--- config.mk ---
export PLATFORM = asap7
export DESIGN_NAME = hazard_ctrl
export DESIGN_NICKNAME = d
export VERILOG_FILES = /design/src/rtl/pipeline_pkg.sv /design/src/rtl/muldiv_stall_fsm.sv /design/src/rtl/hazard_ctrl.sv
export SDC_FILE = /design/constraint.sdc
export NUM_CORES = 1
export LEC_CHECK = 0
export ABC_CLOCK_PERIOD_IN_PS = 180
export BUFFER_PORTS_ARGS = -buffer_cell BUFx2_ASAP7_75t_R
export CAP_MARGIN = 0
export CORE_MARGIN = 2.5
export CORE_UTILIZATION = 38
export CORNER = BC
export DETAILED_ROUTE_END_ITERATION = 12
export MAX_ROUTING_LAYER = M5
export PLACE_DENSITY = 0.89
export SKIP_CTS_REPAIR_TIMING = 1
export SLEW_MARGIN = 20
export SYNTH_ARGS = -nofsm -noshare
export SYNTH_HDL_FRONTEND = slang
export SYNTH_HIERARCHICAL = 1
export SYNTH_MINIMUM_KEEP_SIZE = 0
export SYNTH_SLANG_ARGS = --single-unit
--- constraint.sdc ---
# times in ps, capacitances in fF
create_clock -name clk -period 180 [get_ports clk]
set_clock_uncertainty 5 [all_clocks]
set_input_delay 18 -clock clk [delete_from_list [all_inputs] [get_ports clk]]
set_output_delay 18 -clock clk [all_outputs]
set_load 2 [all_outputs]
--- src/rtl/pipeline_pkg.sv ---
// -----------------------------------------------------------------------------
// pipeline_pkg
//   Shared types and constants for the 5-stage pipeline control blocks.
//   - muldiv_state_e : state of the mul/div EX-occupancy tracker
//   - REG_ZERO       : architectural $zero register number (never a hazard)
//   - MULDIV_LAT_MAX : largest supported mul/div latency (cycles in EX)
//   - reg_hit()      : "instruction reads register a and a equals d" test
// -----------------------------------------------------------------------------
package pipeline_pkg;

    typedef enum logic [1:0] {
        RUN  = 2'd0,
        BUSY = 2'd1,
        LAST = 2'd2
    } muldiv_state_e;

    localparam logic [4:0] REG_ZERO       = 5'd0;
    localparam int         MULDIV_LAT_MAX = 32;

    function automatic logic reg_hit(input logic       uses,
                                     input logic [4:0] src,
                                     input logic [4:0] dst);
        return uses && (src == dst);
    endfunction

endpackage

--- src/rtl/muldiv_stall_fsm.sv ---
// -----------------------------------------------------------------------------
// muldiv_stall_fsm
//   Tracks how long a mul/div instruction has been sitting in EX and tells the
//   hazard controller when to freeze the front end and when the result is
//   ready. A mul/div of latency MULDIV_LAT produces MULDIV_LAT-1 stall cycles
//   followed by one muldiv_done cycle, after which it leaves EX.
//
//   Parameters
//     MULDIV_LAT      cycles a mul/div occupies EX (legal 1..MULDIV_LAT_MAX)
//   Ports
//     clk             clock
//     reset           synchronous, active-low reset
//     ex_muldiv_i     EX holds a mult/multu/div/divu (sampled in RUN only)
//     muldiv_stall_o  freeze request for the front end this cycle
//     muldiv_done_o   mul/div result valid this cycle
//     state_o         current FSM state (debug visibility)
//
//   There is no handshake: ex_muldiv_i is a level sampled every cycle and
//   must be stable before the rising edge.
// -----------------------------------------------------------------------------
module muldiv_stall_fsm
    import pipeline_pkg::*;
#(
    parameter int MULDIV_LAT = 4
) (
    input  logic          clk,
    input  logic          reset,
    input  logic          ex_muldiv_i,
    output logic          muldiv_stall_o,
    output logic          muldiv_done_o,
    output muldiv_state_e state_o
);

    // BUSY counts down from here; RUN and LAST supply the other two cycles.
    localparam logic [4:0] CNT_INIT = (MULDIV_LAT >= 3) ? 5'(MULDIV_LAT - 3) : 5'd0;

    muldiv_state_e state_q, state_d;
    logic [4:0]    cnt_q, cnt_d;
    logic          stall_c, done_c;

    always_ff @(posedge clk) begin
        if (!reset) begin
            state_q <= RUN;
            cnt_q   <= 5'd0;
        end else begin
            state_q <= state_d;
            cnt_q   <= cnt_d;
        end
    end

    always_comb begin
        state_d = state_q;
        cnt_d   = cnt_q;
        stall_c = 1'b0;
        done_c  = 1'b0;
        case (state_q)
            RUN: begin
                if (ex_muldiv_i) begin
                    if (MULDIV_LAT == 1) begin
                        done_c = 1'b1;
                    end else if (MULDIV_LAT == 2) begin
                        stall_c = 1'b1;
                        state_d = LAST;
                    end else begin
                        stall_c = 1'b1;
                        state_d = BUSY;
                        cnt_d   = CNT_INIT;
                    end
                end
            end
            BUSY: begin
                stall_c = 1'b1;
                if (cnt_q == 5'd0) begin
                    state_d = LAST;
                end else begin
                    cnt_d = cnt_q - 5'd1;
                end
            end
            LAST: begin
                // The finishing instruction is still in EX; a new ex_muldiv
                // here belongs to it and must not retrigger.
                done_c  = 1'b1;
                state_d = RUN;
            end
            default: begin
                state_d = RUN;
            end
        endcase
    end

    // A state left over from before reset must not leak a stall or a done
    // while reset is held; the abandoned operation simply disappears.
    assign muldiv_stall_o = reset && stall_c;
    assign muldiv_done_o  = reset && done_c;
    assign state_o        = state_q;

endmodule

--- src/rtl/hazard_ctrl.sv ---
// -----------------------------------------------------------------------------
// hazard_ctrl
//   Central stall/flush controller of the 5-stage MIPS pipeline. Detects
//   load-use hazards, squashes wrong-path instructions on taken branches and
//   ID-resolved jumps, and freezes the front end while a multi-cycle mul/div
//   occupies EX. All controls are combinational from inputs and FSM state.
//
//   Priority, highest first: mul/div freeze, EX taken branch, load-use, jump.
//
//   Parameters
//     MULDIV_LAT       cycles a mul/div occupies EX (1..32, default 4)
//   Ports (inputs)
//     clk, reset       clock; synchronous active-low reset
//     id_rs_addr/id_rt_addr, id_uses_rs/id_uses_rt   ID operand usage
//     id_jump          ID holds j/jal/jr/jalr
//     ex_mem_read, ex_rt_addr                        EX load and destination
//     ex_branch_taken  branch in EX resolved taken
//     ex_muldiv        EX holds mult/multu/div/divu
//   Ports (outputs)
//     pc_wr_en, if_id_wr_en, id_ex_wr_en             register write enables
//     if_id_flush, id_ex_flush, ex_mem_flush         bubble insertion
//     muldiv_done      mul/div result valid
//     perf_stall, perf_flush, perf_muldiv            32-bit event counters
//     muldiv_state_o   mul/div FSM state (debug visibility)
//
//   Build option: HAZARD_PERF_EN enables the three wrapping event counters;
//   without it the counter ports are constant zero and no flops exist.
//
//   Inputs are plain levels with no handshake; they must be stable before
//   the rising edge.
// -----------------------------------------------------------------------------
module hazard_ctrl
    import pipeline_pkg::*;
#(
    parameter int MULDIV_LAT = 4
) (
    input  logic          clk,
    input  logic          reset,
    input  logic [4:0]    id_rs_addr,
    input  logic [4:0]    id_rt_addr,
    input  logic          id_uses_rs,
    input  logic          id_uses_rt,
    input  logic          id_jump,
    input  logic          ex_mem_read,
    input  logic [4:0]    ex_rt_addr,
    input  logic          ex_branch_taken,
    input  logic          ex_muldiv,
    output logic          pc_wr_en,
    output logic          if_id_wr_en,
    output logic          if_id_flush,
    output logic          id_ex_wr_en,
    output logic          id_ex_flush,
    output logic          ex_mem_flush,
    output logic          muldiv_done,
    output logic [31:0]   perf_stall,
    output logic [31:0]   perf_flush,
    output logic [31:0]   perf_muldiv,
    output muldiv_state_e muldiv_state_o
);

    logic muldiv_stall;
    logic load_use;

    muldiv_stall_fsm #(
        .MULDIV_LAT (MULDIV_LAT)
    ) u_muldiv_fsm (
        .clk            (clk),
        .reset          (reset),
        .ex_muldiv_i    (ex_muldiv),
        .muldiv_stall_o (muldiv_stall),
        .muldiv_done_o  (muldiv_done),
        .state_o        (muldiv_state_o)
    );

    // A load into $zero produces nothing to wait for.
    assign load_use = ex_mem_read && (ex_rt_addr != REG_ZERO) &&
                      (reg_hit(id_uses_rs, id_rs_addr, ex_rt_addr) ||
                       reg_hit(id_uses_rt, id_rt_addr, ex_rt_addr));

    always_comb begin
        pc_wr_en     = 1'b1;
        if_id_wr_en  = 1'b1;
        if_id_flush  = 1'b0;
        id_ex_wr_en  = 1'b1;
        id_ex_flush  = 1'b0;
        ex_mem_flush = 1'b0;
        if (!reset) begin
            // Enable and clear everything so the pipe fills with bubbles.
            if_id_flush  = 1'b1;
            id_ex_flush  = 1'b1;
            ex_mem_flush = 1'b1;
        end else if (muldiv_stall) begin
            // Hold IF/ID/EX and let bubbles drain into MEM.
            pc_wr_en     = 1'b0;
            if_id_wr_en  = 1'b0;
            id_ex_wr_en  = 1'b0;
            ex_mem_flush = 1'b1;
        end else if (ex_branch_taken) begin
            // Both younger instructions are wrong-path, including any jump
            // or load-use consumer in ID.
            if_id_flush  = 1'b1;
            id_ex_flush  = 1'b1;
        end else if (load_use) begin
            pc_wr_en     = 1'b0;
            if_id_wr_en  = 1'b0;
            id_ex_flush  = 1'b1;
        end else if (id_jump) begin
            // A jump stalled by load-use waits until its operand is ready.
            if_id_flush  = 1'b1;
        end
    end

`ifdef HAZARD_PERF_EN
    logic [31:0] perf_stall_q,  perf_stall_d;
    logic [31:0] perf_flush_q,  perf_flush_d;
    logic [31:0] perf_muldiv_q, perf_muldiv_d;
    logic        lu_stall_evt;

    // Only load-use stalls that actually win the priority are counted.
    assign lu_stall_evt = !muldiv_stall && !ex_branch_taken && load_use;

    always_comb begin
        perf_stall_d  = perf_stall_q  + {31'd0, lu_stall_evt};
        perf_flush_d  = perf_flush_q  + {31'd0, if_id_flush};
        perf_muldiv_d = perf_muldiv_q + {31'd0, muldiv_stall};
    end

    always_ff @(posedge clk) begin
        if (!reset) begin
            perf_stall_q  <= 32'd0;
            perf_flush_q  <= 32'd0;
            perf_muldiv_q <= 32'd0;
        end else begin
            perf_stall_q  <= perf_stall_d;
            perf_flush_q  <= perf_flush_d;
            perf_muldiv_q <= perf_muldiv_d;
        end
    end

    assign perf_stall  = perf_stall_q;
    assign perf_flush  = perf_flush_q;
    assign perf_muldiv = perf_muldiv_q;
`else
    assign perf_stall  = 32'd0;
    assign perf_flush  = 32'd0;
    assign perf_muldiv = 32'd0;
`endif

endmodule

==> results of run 1 <==
==> cell usage after synthesis (2+ instances only) <==
cell and number:
XNOR2x2 10, OAI21x1 2, AO32x1 2, AND2x2 4, OA21x2 4, AND3x1 7
AND4x1 2, DFFHQNx1 7, INVx1 6, NAND2x1 6, OR3x1 4, NOR2x1 4
OA211x2 2, BUFx2 98
==> cells by family after synthesis <==
kind of cell,Yosys count
buf+inv,105
simple gates,34
compound gates,12
xor+xnor,10
flops,7
other cells,1
==> cell type report <==
type                       count  area, um^2
inverter                       7       0.379
sequential                     7        2.06
timing repair buffer          38        3.06
multi-input combinational     56        6.66
fill                         235        21.9
tie                           96        4.20
tap                           46        1.34
clock buffer                   4       0.292
==> routing by layer <==
metal,up-vias,share of wire,track usage
M2,504,0.24,0.0619
M6,0,0,-
M3,158,0.35,0.0699
M1,429,-,-
M4,69,0.26,0.0633
M5,0,0.14,0.0355
M7,-,0,-
==> flip-flops by register name, summed over array words and instances, names as in the netlist <==
register              flops
u_muldiv_fsm/cnt_q        5
u_muldiv_fsm/state_o      2
==> through the flow <==
step | cell area, um^2 | utilization | power (mW) | setup WS (ps) | TNS, ps
6_report | 18.0 | 0.451 | 0.278 | -14.7 | -33.3
5_1_grt | 18.0 | 0.451 | 0.292 | -20.9 | -60.6
4_1_cts | 17.6 | 0.441 | 0.271 | -18.8 | -45.1
3_5_place_dp | 17.3 | 0.434 | 0.220 | 12.6 | 0
3_3_place_gp | 17.3 | 0.434 | 0.219 | 13.7 | 0
2_1_floorplan | 20.3 | - | 0.230 | 3.70 | 0
==> final timing paths <==
kind | startpoint | end | slack [ps]
max | u_muldiv_fsm/state_o[0] | if_id_flush | -15
min | reset | u_muldiv_fsm/cnt_q[4] | 18
max reg2reg | u_muldiv_fsm/state_o[0] | u_muldiv_fsm/cnt_q[2] | 28
min reg2reg | u_muldiv_fsm/cnt_q[4] | u_muldiv_fsm/state_o[1] | 38
==> critical path: cells and delay by family (launching register included) <==
family          cells  cell delay (ps)
compound gates      3               45
buf+inv             2               20
flops               1               49
simple gates        2               30
==> power by group <==
group,switching (mW),total (mW),leakage [nW],internal [mW]
combinational,0.0854,0.151,8.25,0.0657
clock,0.0216,0.0509,0.174,0.0292
sequential,0.00789,0.0765,1.18,0.0686
total,0.115,0.278,9.60,0.164
==> layout by cell type, fill, tap and decap left out, drive strengths merged, types with 3 or more instances in the layout <==
master  instances
NAND2           6
BUF            42
TIELO          96
XNOR2          10
AND2            5
DFFHQN          7
AND3            7
OR3             4
NOR2            5
INV             7
AND4            3
OA21            4
==> results.py, run 1 <==
metrics = {
    "run_status": {
        "status": "complete, but fails checks",
        "violations": "negative setup slack",
    },
    "synthesis": {
        "synthFlopType": "DFFHQNx1",
        "synth.avg_cell_area_um2": 0.0952,
        "synth_top_area_frac": 0.444,
        "yosysTopAreaCell": "BUFx2",
        "yosys-top-cells-area": "BUFx2 44%, DFFHQNx1 13%, XNOR2x2 10%, AND3x1 3.8%, NAND2x1 3.3%",
        "ys_seq_elements": 7,
        "ys_warn_count": 33,
        "synth_xor_area_frac": 0.0996,
        "yosys.area_share.simple": 0.216,
        "yosys.area_share.adder": 0,
        "synthesis.area_um2": 16.1,
        "synth_compound_area_frac": 0.0879,
        "ys_types": 25,
        "synth_comb_area_leader": "buffers and inverters",
        "ys_seq_area_frac": 0.127,
        "netlist_instances": 169,
        "async_flop_share": 0,
    },
    "sta": {
        "fmax_mhz": 5140,
        "hold_viol": 0,
        "rsz0062_at_grt": "true",
        "drv_slew": 0,
        "slew_headroom": 0.892,
        "fin_ws_ps": -14.7,
        "worst_slew_pin_slew_ps": 34.5,
        "whs_ps": 17.6,
        "setup_viol": 4,
        "period_needed_ps": 195,
        "post-route-period-util": 1.08,
    },
    "pwr": {
        "vdd_ir_drop_max_mv": 4.32,
        "power.density_nw_per_um2": 15500,
        "leakagePower_nw": 9.60,
    },
    "route": {
        "avgViaCountPerCell": 4.57,
        "routed-wl-m4_um": 141,
        "postRouteAntennaNets": 0,
        "totalWireLength_um": 533,
        "wl_m2_um": 129,
        "drt_iter0_markers": 13,
        "via_count": 1160,
        "dr.pass1.iters": 2,
        "drc": 0,
        "route.m3.wl_um": 185,
        "avgRoutedWirePerCell_um": 2.10,
    },
    "global_routing": {
        "grt_pass1_vias": 1191,
        "grt_use_total": 0.0588,
        "grt_first_pass_wirelength_um": 735,
        "grt_max_degree": 14,
        "grt-ovfl-total": 0,
    },
    "critical_path": {
        "crit_chain": "INVx6, OAI21x1, NOR2x1, NAND2x2, OA21x2, OA21x2, BUFx3",
        "cp_common_cell": "OA21x2",
        "slowest_stage": "DFFHQNx2",
        "cp.arrival_ps": 172,
        "worstPathRequired_ps": 157,
        "slowest_delay_ps": 49,
        "start_kind": "register",
        "rr_worst_depth": 5,
        "critPathKind": "register to output port",
        "cp-end-kind": "output port",
        "crit_fanout": 4,
    },
    "cells_and_area": {
        "drive_gt1_frac": 0.346,
        "area_delta_synth_final_pct": 11.8,
        "stdcell_count": 254,
        "diodes": 0,
        "fin_nets": 232,
    },
    "placement": {
        "globalplace.congestion": 0.526,
        "dp_hpwl_um": 513,
        "dp_cells": 249,
        "port_buffers": 31,
    },
    "die": {
        "die_w_um": 11.5,
        "dieHeight_um": 11.5,
        "core_area_um2": 39.9,
        "initial_core_util": 0.403,
        "io_pins": 128,
        "die_area_um2": 132,
        "rows": 23,
    },
    "clock_network": {
        "cts_sinks": 7,
        "cts_buffers": 3,
        "path_clk_slew_ps": 11,
        "tritoncts": "done",
        "clk_latency_ps": 27,
        "cts-htree-levels": 1,
        "cts_max_path_buffers": 2,
        "root_buffer": "BUFx2",
    },
    "worst_hold_path": {
        "holdPathStages": 4,
        "hp-class": "input port to register",
    },
    "run": {
        "maxCapViolCount": 0,
    },
}
No activity file was read; power rests on OpenSTA's default activity.
==> run 2: changes to the inputs <==
ABC_CLOCK_PERIOD_IN_PS = 250   (was 180)
CORE_UTILIZATION = 41   (was 38)
PLACE_DENSITY = 0.95   (was 0.89)
clock period = 250 ps   (was 180 ps; I/O delays follow)
==> results.py, run 2 (synthesis results as in run 1) <==
metrics = {
    "route": {
        "wl_m2_um": 123,
        "routed-wl-m4_um": 120,
        "avgViaCountPerCell": 4.70,
        "drt_iter0_markers": 26,
        "dr.pass1.iters": 4,
        "drc": 0,
        "via_count": 1152,
        "totalWireLength_um": 520,
        "postRouteAntennaNets": 0,
        "avgRoutedWirePerCell_um": 2.12,
        "route.m3.wl_um": 188,
    },
    "sta": {
        "post-route-period-util": 0.935,
        "worst_slew_pin_slew_ps": 44.2,
        "fin_ws_ps": 16.3,
        "setup_viol": 0,
        "fin_tns_setup_ps": 0,
        "hold_viol": 0,
        "rsz0062_at_grt": "false",
        "whs_ps": 23.7,
        "fmax_mhz": 4280,
        "drv_slew": 0,
        "period_needed_ps": 234,
        "slew_headroom": 0.862,
    },
    "critical_path": {
        "cp_common_cell": "OA21x2",
        "cp.arrival_ps": 204,
        "crit_chain": "INVx6, OAI21x1, NOR2x1, NAND2x1, OA21x2, OA21x2, BUFx2",
        "slowest_delay_ps": 54,
        "worstPathRequired_ps": 220,
        "crit_fanout": 7,
        "slowest_stage": "DFFHQNx1",
        "start_kind": "register",
        "cp-end-kind": "output port",
        "critPathKind": "register to output port",
    },
    "die": {
        "dieHeight_um": 11.3,
        "initial_core_util": 0.436,
        "rows": 22,
        "core_area_um2": 36.9,
        "die_w_um": 11.3,
        "io_pins": 128,
        "die_area_um2": 127,
    },
    "run_status": {
        "status": "completed",
    },
    "placement": {
        "placed_area_um2": 16.7,
        "globalplace.congestion": 0.518,
        "port_buffers": 31,
        "dp_slack_ps": 47.3,
        "dp_cells": 241,
        "dp_hpwl_um": 500,
    },
    "clock_network": {
        "tritoncts": "done",
        "cts_sinks": 7,
        "cts_max_path_buffers": 2,
        "clk_latency_ps": 27,
        "root_buffer": "BUFx2",
        "path_clk_slew_ps": 12,
        "cts_buffers": 3,
        "cts-htree-levels": 1,
    },
    "global_routing": {
        "grt_max_degree": 15,
        "grt_pass1_vias": 1162,
        "grt_use_total": 0.0607,
        "grt-ovfl-total": 0,
        "grt_first_pass_wirelength_um": 703,
    },
    "pwr": {
        "power.density_nw_per_um2": 11300,
        "power_uw": 191,
        "leakagePower_nw": 8.29,
        "vdd_ir_drop_max_mv": 2.69,
    },
    "cells_and_area": {
        "drive_gt1_frac": 0.303,
        "layout_commonest_cell": "TIELOx1",
        "largest-register": "u_muldiv_fsm/cnt_q",
        "largest_register_ffs": 5,
        "final_cell_mix": "96 x TIELOx1, 35 x BUFx2, 10 x XNOR2x2",
        "fin_util": 0.459,
        "fin_nets": 225,
        "fin_area_um2": 16.9,
        "stdcell_count": 245,
        "area_delta_synth_final_pct": 5.26,
        "diodes": 0,
        "fillCellCount": 219,
    },
    "worst_hold_path": {
        "hp-class": "input port to register",
    },
    "run": {
        "maxCapViolCount": 0,
    },
}
run 2: worst paths after layout:
path                                 from                 endpoint  slack, ps  cells past startpoint
hold / removal                      reset  u_muldiv_fsm/state_o[0]         24                      2
setup reg to reg    u_muldiv_fsm/cnt_q[0]    u_muldiv_fsm/cnt_q[3]        104                      4
setup / recovery  u_muldiv_fsm/state_o[0]              if_id_flush         16                      7
hold reg to reg     u_muldiv_fsm/cnt_q[4]  u_muldiv_fsm/state_o[1]         40                      1
run 2: worst max-delay path: cells and delay by family (launching register included):
kind,cells,cell delay [ps]
flops,1,54
compound gates,3,57
simple gates,2,38
buf+inv,2,25
run 2: cell type report:
cell class                 count  area [um^2]  share of cell area
clock buffer                   4        0.292              0.0172
inverter                       7        0.379              0.0224
multi-input combinational     56         6.49               0.383
sequential                     7         2.04               0.120
tap                           44         1.28              0.0757
tie                           96         4.20               0.248
timing repair buffer          31         2.26               0.133
run 2: report_power, final:
part / switching [mW] / total [mW] / leakage, nW / internal, mW
Clock: 0.0158 / 0.0368 / 0.174 / 0.0211
Sequential: 0.00665 / 0.0557 / 1.14 / 0.0491
Combinational: 0.0582 / 0.0982 / 6.98 / 0.0400
run 2: metal layers:
metal,vias to the layer above,track usage,part of all wire
M3,159,0.0762,0.36
M1,415,-,-
M2,508,0.0638,0.24
M7,-,-,0
M4,70,0.0556,0.23
M6,0,-,0
M5,0,0.0413,0.17
==> run 3: changes to the inputs <==
CAP_MARGIN = 15   (was 0)
RECOVER_POWER = 25   (was not set)
==> results.py, run 3 (synthesis results as in run 1) <==
metrics = {
    "run_status": {
        "status": "completed",
    },
    "placement": {
        "placed_area_um2": 16.7,
        "globalplace.congestion": 0.518,
        "dp_cells": 241,
        "port_buffers": 31,
        "dp_hpwl_um": 500,
        "dp_slack_ps": 47.3,
    },
    "pwr": {
        "p_clk_frac": 0.194,
        "p_seq_frac": 0.294,
        "netSwitchingPower_uw": 79.9,
        "p_int_uw": 110,
        "p_sw_frac": 0.421,
        "power_uw": 190,
        "leakagePower_nw": 8.23,
        "combinationalPowerShare": 0.512,
        "power.density_nw_per_um2": 11200,
        "vdd_ir_drop_max_mv": 2.66,
    },
    "cells_and_area": {
        "fin_util": 0.458,
        "fillCellCount": 220,
        "largest_register_ffs": 5,
        "fin_nets": 225,
        "stdcell_count": 245,
        "final_cell_mix": "96 x TIELOx1, 35 x BUFx2, 10 x XNOR2x2",
        "area_delta_synth_final_pct": 4.89,
        "largest-register": "u_muldiv_fsm/cnt_q",
        "drive_gt1_frac": 0.299,
        "diodes": 0,
        "layout_commonest_cell": "TIELOx1",
        "fin_area_um2": 16.9,
    },
    "critical_path": {
        "crit_fanout": 7,
        "crit_chain": "INVx6, OAI21x1, NOR2x1, NAND2x1, OA21x2, OA21x2, BUFx2",
        "cp_common_cell": "OA21x2",
        "critPathKind": "register to output port",
        "regToRegSetupSlack_ps": 101,
        "slowest_delay_ps": 54,
        "start_kind": "register",
        "cp-end-kind": "output port",
        "crit_family": "compound AO/OA/AOI/OAI gates",
        "worstPathRequired_ps": 220,
        "cp.arrival_ps": 200,
        "slowest_stage": "DFFHQNx1",
        "worstPathBufferInverterCount": 2,
    },
    "route": {
        "route.m3.wl_um": 189,
        "wl_m2_um": 123,
        "dr.pass1.iters": 4,
        "totalWireLength_um": 522,
        "postRouteAntennaNets": 0,
        "avgViaCountPerCell": 4.69,
        "via_count": 1150,
        "avgRoutedWirePerCell_um": 2.13,
        "drc": 0,
        "drt_iter0_markers": 33,
        "routed-wl-m4_um": 120,
    },
    "clock_network": {
        "cts_sinks": 7,
        "path_clk_slew_ps": 12,
        "clk_latency_ps": 27,
        "root_buffer": "BUFx2",
        "cts-htree-levels": 1,
        "tritoncts": "done",
        "cts_max_path_buffers": 2,
        "cts_buffers": 3,
    },
    "sta": {
        "whs_ps": 24.0,
        "period_needed_ps": 230,
        "worst_slew_pin_slew_ps": 44.2,
        "setup_viol": 0,
        "rsz0062_at_grt": "false",
        "drv_slew": 0,
        "slew_headroom": 0.862,
        "fin_ws_ps": 19.5,
        "fin_tns_setup_ps": 0,
        "fmax_mhz": 4340,
        "hold_viol": 0,
        "post-route-period-util": 0.922,
    },
    "die": {
        "die_area_um2": 127,
        "dieHeight_um": 11.3,
        "rows": 22,
        "io_pins": 128,
        "die_w_um": 11.3,
        "initial_core_util": 0.436,
        "core_area_um2": 36.9,
    },
    "global_routing": {
        "grt-ovfl-total": 0,
        "grt_first_pass_wirelength_um": 703,
        "grt_use_total": 0.0607,
        "grt_max_degree": 15,
        "grt_pass1_vias": 1162,
    },
    "worst_hold_path": {
        "hp-class": "input port to register",
    },
    "run": {
        "maxCapViolCount": 0,
    },
}
==> run 3: power by group through the flow <==
| stage | combinational (mW) | clock, mW | sequential, mW |
|---|---|---|---|
| floorplan | 0.109 | 0 | 0.0564 |
| global placement | 0.0939 | 0 | 0.0568 |
| detailed placement | 0.0948 | 0 | 0.0569 |
| CTS | 0.0950 | 0.0375 | 0.0557 |
| global route | 0.103 | 0.0389 | 0.0560 |
| finish | 0.0970 | 0.0369 | 0.0557 |
==> run 3: path summary, 6_finish.rpt <==
| check | start | to | cells past startpoint |
|---|---|---|---|
| worst min-delay path | reset | u_muldiv_fsm/state_o[0] | 2 |
| worst max-delay path | u_muldiv_fsm/state_o[0] | if_id_flush | 7 |
| worst min register to register | u_muldiv_fsm/cnt_q[4] | u_muldiv_fsm/state_o[1] | 1 |
| worst max register to register | u_muldiv_fsm/cnt_q[0] | u_muldiv_fsm/cnt_q[3] | 4 |
==> run 3: final cells by class <==
cell class              instances  area [um^2]  area share
flip-flops and latches          7         2.04       0.121
tie cells                      96         4.20       0.249
well taps                      44         1.28      0.0760
repair buffers                 31         2.26       0.134
clock buffers                   4        0.292      0.0173
multi-input cells              56         6.43       0.381
inverters                       7        0.379      0.0225
==> run 3: metal layers <==
layer | part of all wire | vias up | track usage
M1 | - | 415 | -
M2 | 0.24 | 510 | 0.0638
M3 | 0.36 | 155 | 0.0762
M4 | 0.23 | 70 | 0.0556
M5 | 0.17 | 0 | 0.0413
M6 | 0 | 0 | -
M7 | 0 | - | -
